--- src/rtl/rcn_slave_fifo.sv ---
`default_nettype none
// ============================================================================
//  Module   : rcn_slave_fifo
//  Brief    : Ring-bus slave that turns hit requests into fixed-latency backend
//             accesses and reinserts their responses through a 4-deep FIFO.
//  Revision : 1.0  initial release
// ============================================================================
module rcn_slave_fifo #(
    parameter logic [23:0] ADDR_MASK = 24'hFF0000,
    parameter logic [23:0] ADDR_BASE = 24'h000000,
    parameter int          RD_DELAY  = 1
) (
    input  logic        clk,
    input  logic        rst,
    input  logic [68:0] rcn_in,
    output logic [68:0] rcn_out,
    output logic        cs,
    output logic        wr,
    output logic [3:0]  mask,
    output logic [23:0] addr,
    output logic [31:0] wdata,
    input  logic [31:0] rdata
);

    localparam int          c_META_W  = 67;
    localparam logic [2:0]  c_CREDITS = 3'd4;

    // Slot fields
    logic        w_vld;
    logic        w_req;
    logic [23:0] w_addr;
    logic        w_hit;
    logic        w_acc;
    logic        w_empty;
    logic        w_pop;
    logic        w_push;
    logic [c_META_W-1:0] w_push_entry;

    // Backend pipeline: valid bits plus the slot body (wr..data) per stage
    logic [RD_DELAY-1:0] r_pv;
    logic [c_META_W-1:0] r_pmeta [RD_DELAY];

    // Response FIFO
    logic [c_META_W-1:0] r_fifo [4];
    logic [1:0]          r_wptr;
    logic [1:0]          r_rptr;
    logic [2:0]          r_fcnt;
    logic [2:0]          r_outstanding;

    assign w_vld   = rcn_in[68];
    assign w_req   = rcn_in[67];
    assign w_addr  = {rcn_in[53:32], 2'b00};
    assign w_hit   = w_vld && w_req && ((w_addr & ADDR_MASK) == ADDR_BASE);
    assign w_acc   = w_hit && (r_outstanding < c_CREDITS);
    assign w_empty = !w_vld || w_acc;
    assign w_pop   = w_empty && (r_fcnt != 3'd0);
    assign w_push  = r_pv[RD_DELAY-1];

    // Writes echo their own data; reads capture the backend result
    assign w_push_entry = {r_pmeta[RD_DELAY-1][66:32],
                           r_pmeta[RD_DELAY-1][66] ? r_pmeta[RD_DELAY-1][31:0] : rdata};

    always_ff @(posedge clk) begin
        if (rst) begin
            r_pv <= '0;
        end else begin
            r_pv[0] <= w_acc;
            for (int k = 1; k < RD_DELAY; k++) begin
                r_pv[k] <= r_pv[k-1];
            end
        end
        if (w_acc) begin
            r_pmeta[0] <= rcn_in[66:0];
        end
        for (int k = 1; k < RD_DELAY; k++) begin
            r_pmeta[k] <= r_pmeta[k-1];
        end
    end

    always_ff @(posedge clk) begin
        if (rst) begin
            r_wptr <= 2'd0;
            r_rptr <= 2'd0;
            r_fcnt <= 3'd0;
        end else begin
            if (w_push) begin
                r_fifo[r_wptr] <= w_push_entry;
                r_wptr         <= r_wptr + 2'd1;
            end
            if (w_pop) begin
                r_rptr <= r_rptr + 2'd1;
            end
            case ({w_push, w_pop})
                2'b10:   r_fcnt <= r_fcnt + 3'd1;
                2'b01:   r_fcnt <= r_fcnt - 3'd1;
                default: r_fcnt <= r_fcnt;
            endcase
        end
    end

    // Credits span both the backend pipeline and the FIFO, so a push can never overflow
    always_ff @(posedge clk) begin
        if (rst) begin
            r_outstanding <= 3'd0;
        end else begin
            case ({w_acc, w_pop})
                2'b10:   r_outstanding <= r_outstanding + 3'd1;
                2'b01:   r_outstanding <= r_outstanding - 3'd1;
                default: r_outstanding <= r_outstanding;
            endcase
        end
    end

    always_ff @(posedge clk) begin
        if (rst) begin
            rcn_out <= 69'd0;
        end else if (w_pop) begin
            rcn_out <= {1'b1, 1'b0, r_fifo[r_rptr]};
        end else if (w_acc) begin
            rcn_out <= 69'd0;
        end else begin
            rcn_out <= rcn_in;
        end
    end

    always_ff @(posedge clk) begin
        if (rst) begin
            cs    <= 1'b0;
            wr    <= 1'b0;
            mask  <= 4'd0;
            addr  <= 24'd0;
            wdata <= 32'd0;
        end else begin
            cs <= w_acc;
            if (w_acc) begin
                wr    <= rcn_in[66];
                mask  <= rcn_in[57:54];
                addr  <= w_addr;
                wdata <= rcn_in[31:0];
            end
        end
    end

endmodule
`default_nettype wire

--- config.mk ---
export PLATFORM = asap7
export DESIGN_NAME = rcn_slave_fifo
export DESIGN_NICKNAME = d
export VERILOG_FILES = /design/src/rtl/rcn_slave_fifo.sv
export SDC_FILE = /design/constraint.sdc
export NUM_CORES = 1
export LEC_CHECK = 0
export CAP_MARGIN = 25
export CORE_ASPECT_RATIO = 1.75
export CORE_MARGIN = 1.5
export CORE_UTILIZATION = 55
export CORNER = WC
export DETAILED_ROUTE_END_ITERATION = 7
export DONT_BUFFER_PORTS = 1
export HOLD_SLACK_MARGIN = 3.0
export PLACE_DENSITY = 0.75
export SLEW_MARGIN = 30
export SYNTH_ARGS = -nofsm -noshare
export SYNTH_HDL_FRONTEND = slang
export SYNTH_SLANG_ARGS = --single-unit
--- constraint.sdc ---
# times in ps, capacitances in fF
create_clock -name clk -period 727 [get_ports clk]
set_clock_uncertainty 15 [all_clocks]
set_input_delay 145.4 -clock clk [delete_from_list [all_inputs] [get_ports clk]]
set_output_delay 145.4 -clock clk [all_outputs]
set_load 0.5 [all_outputs]
--- asap7_excerpts/config.mk ---
# Excerpt of asap7/config.mk
# A value set with ?= is a default, which the design's own settings replace.
export DONT_USE_CELLS          = *x1p*_ASAP7* *xp*_ASAP7*
export DONT_USE_CELLS          += SDF* ICG*
export IO_PLACER_H             ?= M4
export IO_PLACER_V             ?= M5
export PLACE_DENSITY ?= 0.60
export MIN_ROUTING_LAYER       ?= M2
export MIN_CLK_ROUTING_LAYER   ?= M4
export MAX_ROUTING_LAYER       ?= M7
--- asap7_excerpts/tech.lef ---
# Excerpt of asap7/lef/asap7_tech_1x_201209.lef
LAYER M1
  TYPE ROUTING ;
  DIRECTION VERTICAL ;
  PITCH 0.036 ;
  WIDTH 0.018 ;
END M1
LAYER M2
  TYPE ROUTING ;
  DIRECTION HORIZONTAL ;
  WIDTH 0.018 ;
  PITCH 0.045 0.036 ;
END M2
LAYER M3
  TYPE ROUTING ;
  DIRECTION VERTICAL ;
  PITCH 0.036 ;
  WIDTH 0.018 ;
END M3
LAYER M4
  TYPE ROUTING ;
  DIRECTION HORIZONTAL ;
  PITCH 0.048 ;
  WIDTH 0.024 ;
END M4
LAYER M5
  TYPE ROUTING ;
  DIRECTION VERTICAL ;
  PITCH 0.048 ;
  WIDTH 0.024 ;
END M5
LAYER M6
  TYPE ROUTING ;
  DIRECTION HORIZONTAL ;
  PITCH 0.064 ;
  WIDTH 0.032 ;
END M6
LAYER M7
  TYPE ROUTING ;
  DIRECTION VERTICAL ;
  PITCH 0.064 ;
  WIDTH 0.032 ;
  TYPE ROUTING ;
  DIRECTION VERTICAL ;
END M7
# Excerpt of asap7/lef/asap7sc7p5t_28_R_1x_220121a.lef
SITE asap7sc7p5t
  CLASS CORE ;
  SIZE 0.054 BY 0.270 ;
END asap7sc7p5t
--- asap7_excerpts/setRC.tcl ---
# Excerpt of asap7/setRC.tcl
# Resistance in kohm and capacitance in fF, per um of wire. Final timing uses extracted values instead.
set_layer_rc -layer M2 -resistance 4.62311E-02 -capacitance 1.84542E-01
set_layer_rc -layer M3 -resistance 3.63251E-02 -capacitance 1.53955E-01
set_layer_rc -layer M4 -resistance 2.03083E-02 -capacitance 1.89434E-01
set_layer_rc -layer M5 -resistance 1.93005E-02 -capacitance 1.71593E-01
set_layer_rc -layer M6 -resistance 1.18619E-02 -capacitance 1.76146E-01
set_layer_rc -layer M7 -resistance 1.25311E-02 -capacitance 1.47030E-01
set_wire_rc -signal -resistance 3.23151E-02 -capacitance 1.73323E-01
set_wire_rc -clock -resistance 5.13971E-02 -capacitance 1.44549E-01
--- asap7_excerpts/cells.lib ---
/* Parts of the Liberty data used for synthesis and timing (excerpt, values as in the source). It
   holds, for a selection of cell families, the type with the most instances after synthesis (run
   1). Some cells of the worst setup path after layout (run 1) are included. Delay tables are given
   for some arcs of that path, cut to the rows and columns near its slews and loads. Where several
   tables fit an arc's edges, the slowest sets its delay; tables that set no delay on this path are
   left out. Further tables are examples, with their first few index points only. Units and nominal
   conditions, the same in each file, are given once. Other cells, attributes and tables are
   omitted. */
/* asap7/lib/NLDM/asap7sc7p5t_AO_RVT_SS_nldm_211120.lib.gz */
library (asap7sc7p5t_AO_RVT_SS_nldm_211120) {
  delay_model : table_lookup;
  capacitive_load_unit (1,ff);
  leakage_power_unit : "1pW";
  time_unit : "1ps";
  voltage_unit : "1V";
  nom_temperature : 100;
  nom_voltage : 0.63;
  operating_conditions (PVT_0P63V_100C) {
    process : 1;
    temperature : 100;
    voltage : 0.63;
  }
  lu_table_template (delay_template_7x7_x1) {
    variable_1 : input_net_transition;
    variable_2 : total_output_net_capacitance;
  }
  cell (AO21x1_ASAP7_75t_R) {
    area : 0.08748;
    pin (Y) {
      direction : output;
      function : "(A1 * A2) + (B)";
      timing () {
        related_pin : "A1";
        timing_sense : positive_unate;
        timing_type : combinational;
        cell_rise (delay_template_7x7_x1) {
          index_1 ("80, 160");
          index_2 ("2.88, 5.76, 11.52");
          values ( \
            "54.1674, 73.0159, 109.924", \
            "63.6344, 82.4647, 119.665" \
          );
        }
      }
    }
    pin (A1) {
      direction : input;
      capacitance : 0.514506;
      rise_capacitance : 0.514506;
      fall_capacitance : 0.50706;
    }
    pin (A2) {
      direction : input;
      capacitance : 0.528252;
      rise_capacitance : 0.528014;
      fall_capacitance : 0.528252;
    }
    pin (B) {
      direction : input;
      capacitance : 0.529141;
      rise_capacitance : 0.525341;
      fall_capacitance : 0.529141;
    }
  }
  cell (AO22x1_ASAP7_75t_R) {
    area : 0.13122;
    pin (Y) {
      direction : output;
      function : "(A1 * A2) + (B1 * B2)";
      timing () {
        related_pin : "B2";
        timing_sense : positive_unate;
        timing_type : combinational;
        when : "(!A1 * A2 * B1)";
        cell_rise (delay_template_7x7_x1) {
          index_1 ("160, 320");
          index_2 ("0.72, 1.44");
          values ( \
            "63.289, 69.3753", \
            "81.222, 87.9933" \
          );
        }
      }
    }
    pin (A1) {
      direction : input;
      capacitance : 0.347415;
      rise_capacitance : 0.347415;
      fall_capacitance : 0.346017;
    }
    pin (A2) {
      direction : input;
      capacitance : 0.380679;
      rise_capacitance : 0.378304;
      fall_capacitance : 0.380679;
    }
    pin (B1) {
      direction : input;
      capacitance : 0.36981;
      rise_capacitance : 0.36981;
      fall_capacitance : 0.365026;
    }
    pin (B2) {
      direction : input;
      capacitance : 0.395381;
      rise_capacitance : 0.395381;
      fall_capacitance : 0.395198;
    }
  }
}
/* asap7/lib/NLDM/asap7sc7p5t_INVBUF_RVT_SS_nldm_220122.lib.gz */
library (asap7sc7p5t_INVBUF_RVT_SS_nldm_211120) {
  cell (BUFx2_ASAP7_75t_R) {
    area : 0.0729;
    leakage_power () {
      value : 1885.9;
    }
    pin (Y) {
      direction : output;
      function : "A";
    }
    pin (A) {
      direction : input;
      capacitance : 0.5065;
      rise_capacitance : 0.5065;
      fall_capacitance : 0.506375;
    }
  }
  cell (INVx1_ASAP7_75t_R) {
    area : 0.04374;
    leakage_power () {
      value : 707.158;
    }
    pin (Y) {
      direction : output;
      function : "!A";
    }
    pin (A) {
      direction : input;
      capacitance : 0.578766;
      rise_capacitance : 0.578766;
      fall_capacitance : 0.578112;
    }
  }
}
/* asap7/lib/NLDM/asap7sc7p5t_OA_RVT_SS_nldm_211120.lib.gz */
library (asap7sc7p5t_OA_RVT_SS_nldm_211120) {
  cell (OA21x2_ASAP7_75t_R) {
    area : 0.10206;
    leakage_power () {
      value : 2495.68;
    }
    pin (Y) {
      direction : output;
      function : "(A1 * B) + (A2 * B)";
    }
    pin (A1) {
      direction : input;
      capacitance : 0.513005;
      rise_capacitance : 0.508331;
      fall_capacitance : 0.513005;
    }
    pin (A2) {
      direction : input;
      capacitance : 0.542924;
      rise_capacitance : 0.542924;
      fall_capacitance : 0.542145;
    }
    pin (B) {
      direction : input;
      capacitance : 0.531608;
      rise_capacitance : 0.531608;
      fall_capacitance : 0.525547;
    }
  }
}
/* asap7/lib/NLDM/asap7sc7p5t_SEQ_RVT_SS_nldm_220123.lib */
library (asap7sc7p5t_SEQ_RVT_SS_nldm_220123) {
  lu_table_template (delay_template_7x7) {
    variable_1 : input_net_transition;
    variable_2 : total_output_net_capacitance;
  }
  power_lut_template (passive_power_template_7x1) {
    variable_1 : input_transition_time;
  }
  cell (DFFHQNx1_ASAP7_75t_R) {
    area : 0.2916;
    leakage_power () {
      value : 3148.24;
    }
    pin (QN) {
      direction : output;
      function : "IQN";
      timing () {
        related_pin : "CLK";
        timing_sense : non_unate;
        timing_type : rising_edge;
        cell_rise (delay_template_7x7) {
          index_1 ("10, 20, 40, 80");
          index_2 ("2.88, 5.76");
          values ( \
            "90.8545, 111.962", \
            "94.5251, 115.641", \
            "101.323, 122.435", \
            "111.686, 132.8" \
          );
        }
      }
    }
    pin (CLK) {
      direction : input;
      capacitance : 0.446638;
      rise_capacitance : 0.446567;
      fall_capacitance : 0.446638;
      internal_power () {
        when : "(!D * !QN)";
        fall_power (passive_power_template_7x1) {
          index_1 ("5, 10");
          values ( \
            "0.451302, 0.449199" \
          );
        }
      }
    }
    pin (D) {
      direction : input;
      capacitance : 0.524726;
      rise_capacitance : 0.524726;
      fall_capacitance : 0.518657;
    }
    ff (IQN,IQNN) {
      clocked_on : "CLK";
      next_state : "!D";
    }
  }
}
/* asap7/lib/NLDM/asap7sc7p5t_SIMPLE_RVT_SS_nldm_211120.lib.gz */
library (asap7sc7p5t_SIMPLE_RVT_SS_nldm_211120) {
  lu_table_template (delay_template_7x7_x1) {
    variable_1 : input_net_transition;
    variable_2 : total_output_net_capacitance;
  }
  cell (AND3x4_ASAP7_75t_R) {
    area : 0.20412;
    pin (Y) {
      direction : output;
      function : "(A * B * C)";
      timing () {
        related_pin : "C";
        timing_sense : positive_unate;
        timing_type : combinational;
        cell_rise (delay_template_7x7_x1) {
          index_1 ("40, 80, 160");
          index_2 ("23.04, 46.08");
          values ( \
            "85.6105, 123.16", \
            "92.8099, 130.351", \
            "103.527, 141.309" \
          );
        }
      }
    }
    pin (A) {
      direction : input;
      capacitance : 0.929651;
      rise_capacitance : 0.929185;
      fall_capacitance : 0.929651;
    }
    pin (B) {
      direction : input;
      capacitance : 0.88764;
      rise_capacitance : 0.88764;
      fall_capacitance : 0.854746;
    }
    pin (C) {
      direction : input;
      capacitance : 0.919501;
      rise_capacitance : 0.919501;
      fall_capacitance : 0.884543;
    }
  }
  cell (AND4x1_ASAP7_75t_R) {
    area : 0.10206;
    pin (Y) {
      direction : output;
      function : "(A * B * C * D)";
      timing () {
        related_pin : "B";
        timing_sense : positive_unate;
        timing_type : combinational;
        cell_rise (delay_template_7x7_x1) {
          index_1 ("80, 160");
          index_2 ("2.88, 5.76, 11.52");
          values ( \
            "75.4826, 95.1994, 132.571", \
            "88.434, 108.48, 146.364" \
          );
        }
      }
    }
    pin (A) {
      direction : input;
      capacitance : 0.553061;
      rise_capacitance : 0.552403;
      fall_capacitance : 0.553061;
    }
    pin (B) {
      direction : input;
      capacitance : 0.510941;
      rise_capacitance : 0.510941;
      fall_capacitance : 0.502132;
    }
    pin (C) {
      direction : input;
      capacitance : 0.507309;
      rise_capacitance : 0.507309;
      fall_capacitance : 0.496968;
    }
    pin (D) {
      direction : input;
      capacitance : 0.526481;
      rise_capacitance : 0.526481;
      fall_capacitance : 0.514802;
    }
  }
  cell (NAND2x1_ASAP7_75t_R) {
    area : 0.08748;
    leakage_power () {
      value : 1019.9;
    }
    pin (Y) {
      direction : output;
      function : "(!A) + (!B)";
    }
    pin (A) {
      direction : input;
      capacitance : 0.924899;
      rise_capacitance : 0.924899;
      fall_capacitance : 0.89242;
    }
    pin (B) {
      direction : input;
      capacitance : 0.924444;
      rise_capacitance : 0.924352;
      fall_capacitance : 0.924444;
    }
  }
}
======== Use of the excerpt's cells after synthesis (run 1) ========
instances and area
  library cell      count  total area (um^2)
  DFFHQNx1          476    138.802
  INVx1             330    14.434
  OA21x2            300    30.618
  NAND2x1           291    25.457
  BUFx2             206    15.017
  AO21x1            155    13.559
  AO22x1            49     6.430
  AND4x1            2      0.204
  AND3x4            1      0.204
  other types (25)  488    50.330
  total             2,298  295.055

======== Cell delays on the worst setup path of the routed design (run 1) ========
Extracted parasitics: loads include the wires, and delays are computed at the effective capacitance, not at the whole load.
launch
  kind .................................... reg2reg
  launch clock arrival .................... 139.7 ps
arc by arc
  library cell  pins       transitions   wire delay to the input (ps)  input slew (ps)  fanout  load capacitance (fF)  cell delay (ps)
  DFFHQNx1      CLK -> QN  rise -> rise  0.0                           25.8             8       4.96                   111.4
  AND4x1        B -> Y     rise -> rise  0.6                           89.8             7       5.04                   91.5
  AO21x1        A1 -> Y    rise -> rise  0.7                           86.0             7       5.70                   73.1
  AND3x4        C -> Y     rise -> rise  0.3                           90.3             59      44.31                  119.4
  AO22x1        B2 -> Y    rise -> rise  20.4                          194.2            1       0.70                   67.0
end of the path
  arrival ................................. 624.2 ps
  required time ........................... 818.8 ps
  setup slack ............................. 194.6 ps

==> flow_summary.yaml, run 1 <==
status:
  status: "completed"
clock_network:
  cts.sinks: 476
  cts_buffer_depth: 3
  htree_num_levels: 1
  tritoncts: "done"
  cts_setup_buffers: 0
  clkTransAtPathRegs_ps: 26
  ctsRootBufferMaster: "BUFx8"
  worstSkewPairLatency_ps: 140
  cts_buffers: 24
synth:
  synthesis.area_um2: 295
  ys_seq_elements: 476
  synth.distinct_cells: 34
  synth_seq_area_share: 0.470
  ys.flop_type: "DFFHQNx1"
  avgSynthCellArea_um2: 0.128
  synth.top_cell.area_share: 0.470
  async_flop_share: 0
  netlist_top_cells_area: "DFFHQNx1 47%, OA21x2 10%, NAND2x1 8.6%"
  netlist_instances: 2298
  ys_warn_count: 1
  synth.top_cells.by_count: "476 x DFFHQNx1, 330 x INVx1, 300 x OA21x2, 291 x NAND2x1, 206 x BUFx2"
  synth_most_common_cell: "DFFHQNx1"
  synth_area_leader_cell: "DFFHQNx1"
placed_design:
  io_buffers: 0
  pre_cts_slack_ps: 172
  place.gp.congestion: 0.560
  dp_hpwl_um: 3870
power_and_ir_drop:
  power_density_nw_per_um2: 4200
  p_leak_nw: 3890
  ir_drop_mv: 1.93
grt:
  grt_usage: 0.0999
  grt_pass1_wl_um: 9020
  grt_max_degree: 68
  grt_pass1_vias: 17000
  grt_overflow: 0
floorplanning:
  core_area_um2: 534
  dieArea_um2: 690
  rows: 113
  die_w_um: 20.5
  io_pins: 234
  start_util: 0.553
  die_y_um: 33.6
hold_path:
  hold_class: "input pin to flop"
  min_path_cells: 2
timing:
  finalMaxSlewViolations: 0
  rsz0062_at_grt: "false"
  relSlewSlack: 0.330
  period_minus_slack_ps: 532
  post-route-period-util: 0.732
  layout_setup_ws_ps: 195
  tns_ps: 0
  finalHoldViolations: 0
  fmax_ghz: 1.88
  worst_pin_slew_ps: 214
  setup_viol: 0
drt:
  dr_wl_m3_um: 2870
  route.m4.wl_um: 736
  wl_per_cell_um: 2.41
  drt-total-wl_um: 5930
  first_iter_violations: 399
  drc: 0
  drt_pre_antenna_iters: 4
  ant_nets: 0
  wl_m2_um: 2130
  vias_per_cell: 7.53
  vias: 18500
critical_path:
  worstSetupPathType: "flop to flop"
  crit_path_start_kind: "flop"
  required_ps: 819
  crit_path_end_kind: "flop"
  arrival_ps: 624
  worstRegToRegCells: 4
  crit_fanout: 59
  r2r_setup_slack_ps: 195
final_layout:
  syn_to_final_growth_pct: 3.60
  drive_gt1_frac: 0.326
  fin_nets: 2322
  antenna_cells: 0
run:
  maxCapViolations: 0
[final cells by class]
class | count | area (um2)
clock buffer | 39 | 10.2
clock inverter | 4 | 0.627
fill | 2623 | 228
inverter | 330 | 14.5
multi-input combinational | 1270 | 125
sequential | 476 | 139
tap | 226 | 6.59
tie | 2 | 0.0875
timing repair buffer | 115 | 9.91
[repair_timing]
| item | 4_1_cts | 5_1_grt |
|---|---|---|
| gates resized for setup | 0 | 0 |
| hold endpoints to repair | 69 | 1 |
| hold buffers | 61 | 1 |
[per-layer routing]
layer / up-vias / track usage
M7: - / 0
M6: 0 / 0
M5: 2 / 0.0221
M4: 185 / 0.0370
M3: 1118 / 0.206
M2: 10000 / 0.221
M1: 7220 / -
[critical path, cell delays in order (launching register included)]
cell,delay [ps]
DFFHQNx1,111
AND4x1,92
AO21x1,73
AND3x4,119
AO22x1,67
[state kept, by name, indices dropped and copies added, names as in the netlist, 3 cells and up, named ones only]
| signal | cells |
|---|---|
| wdata | 32 |
| r_outstanding | 3 |
| r_pmeta | 67 |
| r_fcnt | 3 |
| addr | 22 |
| mask | 4 |
| rcn_out | 69 |
| r_fifo | 268 |
[logic make-up after synthesis]
kind of cell | Yosys count | share of synthesized area
AO/OA/AOI/OAI | 690 | 0.247
XOR/XNOR | 4 | 0.00217
buffers and inverters | 551 | 0.106
flip-flops | 476 | 0.470
other | 1 | 0.000148
AND/OR/NAND/NOR | 576 | 0.174
[report_power, final]
part	switching, W	internal (W)	total, W
logic	0.0000792	0.0000804	0.000162
registers	0.0000235	0.000662	0.000686
clock network	0.000203	0.000234	0.000437
total	0.000306	0.000975	0.00129
[path summary, 6_finish.rpt]
path / startpoint / to
setup reg to reg: r_outstanding[2]$_SDFFE_PP0P_ / rcn_out[32]$_SDFF_PP0_
hold reg to reg: addr[17]$_SDFFE_PP0P_ / addr[17]$_SDFFE_PP0P_
setup / recovery: r_outstanding[2]$_SDFFE_PP0P_ / rcn_out[32]$_SDFF_PP0_
hold / removal: rst / flop
[cells in the final DEF (no fill, tap or decap), drive strengths merged, types with 37 or more instances in the layout]
cell type / count
DFFHQN: 476
INV: 333
OA21: 300
NAND2: 291
AO21: 155
BUF: 154
OA211: 134
NOR2: 80
AND2: 75
AO22: 59
OR3: 53
OR2: 37
[stage by stage]
stage          cells  cell area [um2]  hold slack [ps]  power, W   util
2_1_floorplan   2299              295             62.4  0.000846      -
3_3_place_gp    2345              289             65.3  0.000860  0.541
3_5_place_dp    2351              289             65.7  0.000861  0.542
4_1_cts         2455              305             3.68   0.00129  0.571
5_1_grt         2462              306             2.71   0.00132  0.573
6_report        2462              306             10.7   0.00129  0.573
(Power assumes the default switching activity.)
==> run 2: changes to the inputs <==
clock period = 540 ps   (was 727 ps; I/O delays follow)
==> run 2 against run 1 <==
Compared with the run above: final cell count increased by 3.5%; largest power group unchanged; power is 35% higher; non-clock buffer count increased by 89; core utilization grew 1.2 points; combinational power rose by 48%; sequential share of layout area decreased by 0.90 points; first-iteration DRC count increased by 8.3%; critical path depth is 2 higher; count of clock-buffer cells in the layout decreased by 7.
==> flow_summary.yaml, run 2 (synthesized netlist as in run 1, its figures left out) <==
drt:
  first_iter_violations: 432
  dr.max_layer_used: "M5"
  wl_per_cell_um: 2.36
  drt_pre_antenna_iters: 5
  ant_nets: 0
  dr_wl_m3_um: 3000
  vias_per_cell: 7.41
  route.m4.wl_um: 674
  vias: 18900
  drt-total-wl_um: 6010
  drc: 0
  wl_m2_um: 2160
clock_network:
  clkTransAtPathRegs_ps: 30
  tritoncts: "done"
  cts_buffer_depth: 3
  cts_setup_buffers: 0
  cts.sinks: 476
  worstSkewPairLatency_ps: 138
  ctsRootBufferMaster: "BUFx8"
  cts_hold_buf: 145
  post_cts_resized: 0
  htree_num_levels: 1
  cts_buffers: 24
final_layout:
  seqCellArea_um2: 139
  fill_cells: 2644
  antenna_cells: 0
  fin_nets: 2411
  multiInputGateArea_um2: 125
  biggestRegsByFlops: "r_fifo: 268 flops, rcn_out: 69 flops, r_pmeta: 67 flops"
  mostFrequentLayoutCells: "473 x DFFHQNx1, 327 x INVx1, 300 x OA21x2"
  largest_reg_flops: 268
  final_common_cell: "DFFHQNx1"
  drive_gt1_frac: 0.351
  largest-register: "r_fifo"
  syn_to_final_growth_pct: 5.70
critical_path:
  required_ps: 635
  crit_fanout: 23
  arrival_ps: 604
  crit_path_end_kind: "flop"
  crit_path_start_kind: "flop"
  worstSetupPathType: "flop to flop"
timing:
  rsz0062_at_grt: "false"
  worst_pin_slew_ps: 216
  whs_ps: 13.0
  fmax_ghz: 1.97
  period_minus_slack_ps: 509
  relSlewSlack: 0.325
  post-route-period-util: 0.942
  tns_ps: 0
  finalHoldViolations: 0
  finalMaxSlewViolations: 0
  setup_viol: 0
floorplanning:
  rows: 113
  die_w_um: 20.5
  core_area_um2: 534
  dieArea_um2: 690
  die_y_um: 33.6
  io_pins: 234
  start_util: 0.553
grt:
  grt_pass1_wl_um: 9220
  grt_pass1_vias: 17700
  grt_max_degree: 71
  grt_overflow: 0
  grt_usage: 0.102
placed_design:
  dp_hpwl_um: 3970
  place.gp.congestion: 0.563
  io_buffers: 0
hold_path:
  hold_class: "input pin to flop"
status:
  status: "completed"
power_and_ir_drop:
  power_density_nw_per_um2: 5550
  ir_drop_mv: 2.61
  p_leak_nw: 4010
run:
  maxCapViolations: 0
[run 2: cell types whose count changed in the layout (fill, tap and decap cells not counted), sizes merged]
| cell | delta |
|---|---|
| BUF | +82 |
| INV | +3 |
[run 2: metal layers]
metal	GRT usage	vias up
M5	0.0205	0
M3	0.218	1055
M6	0	0
M7	0	-
M2	0.222	10300
M4	0.0346	152
M1	-	7394
[run 2: cell type report]
type,count,area share
Sequential cell,476,0.445
Multi-Input combinational cell,1270,0.400
Timing Repair Buffer,204,0.0536
Inverter,330,0.0465
Clock buffer,32,0.0298
Tap cell,226,0.0211
Clock inverter,7,0.00290
Tie cell,2,0.000281
[run 2: path summary, 6_finish.rpt]
| path | from | end | slack, ps | depth (start not counted) |
|---|---|---|---|---|
| setup / recovery | r_outstanding[2]$_SDFFE_PP0P_ | rcn_out[20]$_SDFF_PP0_ | 31 | 6 |
| hold / removal | rcn_in[4] | rcn_out[4]$_SDFF_PP0_ | 13 | 3 |
| setup reg to reg | r_outstanding[2]$_SDFFE_PP0P_ | rcn_out[20]$_SDFF_PP0_ | 31 | 6 |
| hold reg to reg | r_fifo[1][46]$_DFFE_PP_ | r_fifo[1][46]$_DFFE_PP_ | 66 | 1 |
[run 2: metrics by stage]
| stage | utilization | total power [W] | instance area [um2] | setup WS, ps | std cells |
|---|---|---|---|---|---|
| 2_1_floorplan | - | 0.00114 | 295 | 64.1 | 2299 |
| 5_1_grt | 0.584 | 0.00177 | 312 | 25.0 | 2547 |
| 4_1_cts | 0.584 | 0.00174 | 312 | 43.6 | 2544 |
| 3_3_place_gp | 0.544 | 0.00116 | 291 | 63.0 | 2358 |
| 6_report | 0.584 | 0.00173 | 312 | 31.5 | 2547 |
| 3_5_place_dp | 0.545 | 0.00116 | 291 | 59.2 | 2360 |
[run 2: power breakdown]
part	internal (W)	switching [W]	leakage, nW	total, W
clock	0.000294	0.000277	215	0.000571
combinational	0.000121	0.000116	2430	0.000240
sequential	0.000891	0.0000298	1360	0.000922
[run 2: critical path, stage by stage, from the launching register on]
cell	delay [ps]
DFFHQNx1	113
AND4x1	94
AO21x1	47
AND3x4	73
BUFx6f	57
AO22x1	44
BUFx2	28
==> run 3: changes to the inputs <==
CELL_PAD_IN_SITES_DETAIL_PLACEMENT = 1   (was default)
CELL_PAD_IN_SITES_GLOBAL_PLACEMENT = 2   (was default)
CORE_UTILIZATION = 42   (was 55)
CTS_CLUSTER_DIAMETER = 25   (was default)
PLACE_DENSITY = 0.84   (was 0.75)
==> run 3 against run 2 <==
Compared with the run above: routed wire length is 14% higher; global-route usage shrank 1.0 points; combinational power rose by 2%; largest cell class unchanged; critical endpoint is now rcn_out[33]$_SDFF_PP0_; power fell by 0.43%.
==> flow_summary.yaml, run 3 (synthesized netlist as in run 1, its figures left out) <==
final_layout:
  final_common_cell: "DFFHQNx1"
  multiInputGateArea_um2: 125
  mostFrequentLayoutCells: "473 x DFFHQNx1, 327 x INVx1, 300 x OA21x2"
  fin_nets: 2416
  largest_reg_flops: 268
  seqCellArea_um2: 139
  final_core_util: 0.450
  fill_cells: 4313
  drive_gt1_frac: 0.353
  biggestRegsByFlops: "r_fifo: 268 flops, rcn_out: 69 flops, r_pmeta: 67 flops"
  postLayoutCellArea_um2: 313
  antenna_cells: 0
  fin_cells: 2588
  largest-register: "r_fifo"
  syn_to_final_growth_pct: 6.11
grt:
  grt_pass1_vias: 18900
  grt_usage: 0.0920
  grt_pass1_wl_um: 10400
  grt_overflow: 0
  grt_max_degree: 61
timing:
  whs_ps: 14.3
  worst_pin_slew_ps: 215
  finalHoldViolations: 0
  period_minus_slack_ps: 518
  finalMaxSlewViolations: 0
  setup_viol: 0
  fmax_ghz: 1.93
  relSlewSlack: 0.328
  rsz0062_at_grt: "false"
  tns_ps: 0
  post-route-period-util: 0.959
placed_design:
  place.gp.congestion: 0.558
  dp_cells: 2397
  io_buffers: 0
  dp_hpwl_um: 4690
  placed_area_um2: 293
drt:
  wl_m2_um: 2520
  route.m4.wl_um: 562
  drc: 0
  first_iter_violations: 319
  wl_per_cell_um: 2.65
  vias: 19100
  drt-total-wl_um: 6870
  ant_nets: 0
  drt_pre_antenna_iters: 4
  dr_wl_m3_um: 3580
  vias_per_cell: 7.38
clock_network:
  clkTransAtPathRegs_ps: 30
  tritoncts: "done"
  worstSkewPairLatency_ps: 140
  cts_buffers: 24
  htree_num_levels: 1
  cts.sinks: 476
  cts_buffer_depth: 3
  ctsRootBufferMaster: "BUFx8"
critical_path:
  path_depth: 6
  worstSetupPathType: "flop to flop"
  path_cells: "AND4x1, AO21x1, AND3x4, BUFx6f, AO22x1, BUFx2"
  worstRegToRegCells: 6
  crit_fanout: 20
  crit_path_end_kind: "flop"
  required_ps: 637
  crit_buf_inv: 2
  critPathMaxStageDelay_ps: 113
  critPathTopFamily: "simple AND/OR/NAND/NOR gates"
  arrival_ps: 615
  crit_path_top_delay_cell: "DFFHQNx1"
  crit_path_start_kind: "flop"
floorplanning:
  rows: 129
  core_area_um2: 696
  io_pins: 234
  start_util: 0.424
  dieArea_um2: 877
  die_w_um: 23.0
  die_y_um: 38.1
power_and_ir_drop:
  ir_drop_mv: 2.49
  p_leak_nw: 4030
  power_density_nw_per_um2: 5510
hold_path:
  min_path_cells: 3
  hold_class: "input pin to flop"
run:
  maxCapViolations: 0
status:
  status: "completed"
## run 3: what timing repair did
action	4_1_cts	5_1_grt
hold buffers	147	1
setup buffers	0	0
resized for setup	0	0
endpoints found under the hold margin	153	1
## run 3: layer usage
layer	global-route usage	vias to the layer above
M7	0	-
M6	0	0
M5	0.0190	2
M4	0.0272	161
M3	0.209	817
M2	0.188	10700
M1	-	7408
## run 3: area by class of cell
| type | count | share of cell area |
|---|---|---|
| Clock inverter | 3 | 0.000838 |
| Tap cell | 258 | 0.0240 |
| Sequential cell | 476 | 0.444 |
| Clock buffer | 40 | 0.0300 |
| Tie cell | 2 | 0.000279 |
| Multi-Input combinational cell | 1270 | 0.399 |
| Inverter | 330 | 0.0463 |
| Timing Repair Buffer | 209 | 0.0560 |
## run 3: worst paths after layout
kind	start	end	slack [ps]
max	r_outstanding[2]$_SDFFE_PP0P_	rcn_out[33]$_SDFF_PP0_	22
max reg2reg	r_outstanding[2]$_SDFFE_PP0P_	rcn_out[33]$_SDFF_PP0_	22
min reg2reg	r_fifo[1][52]$_DFFE_PP_	r_fifo[1][52]$_DFFE_PP_	65
min	rcn_in[25]	rcn_out[25]$_SDFF_PP0_	14
## run 3: through the flow
stage,worst slack (ps),power (W)
detailed placement,57.8,0.00117
CTS,31.7,0.00173
finish,22.2,0.00172
global route,8.19,0.00177
global placement,67.3,0.00117
floorplan,64.1,0.00114
## run 3: power breakdown
group / internal, W / switching [W] / total, W
Combinational: 0.000123 / 0.000119 / 0.000244
Clock: 0.000282 / 0.000275 / 0.000557
Sequential: 0.000891 / 0.0000318 / 0.000924
Total: 0.00129 / 0.000426 / 0.00172
## run 3: worst reg2reg max path, delay by kind of cell (launching register included)
kind,cells,stage delay [ps]
flip-flops,1,113
buffers and inverters,2,91
AO/OA/AOI/OAI,2,105
AND/OR/NAND/NOR,2,166
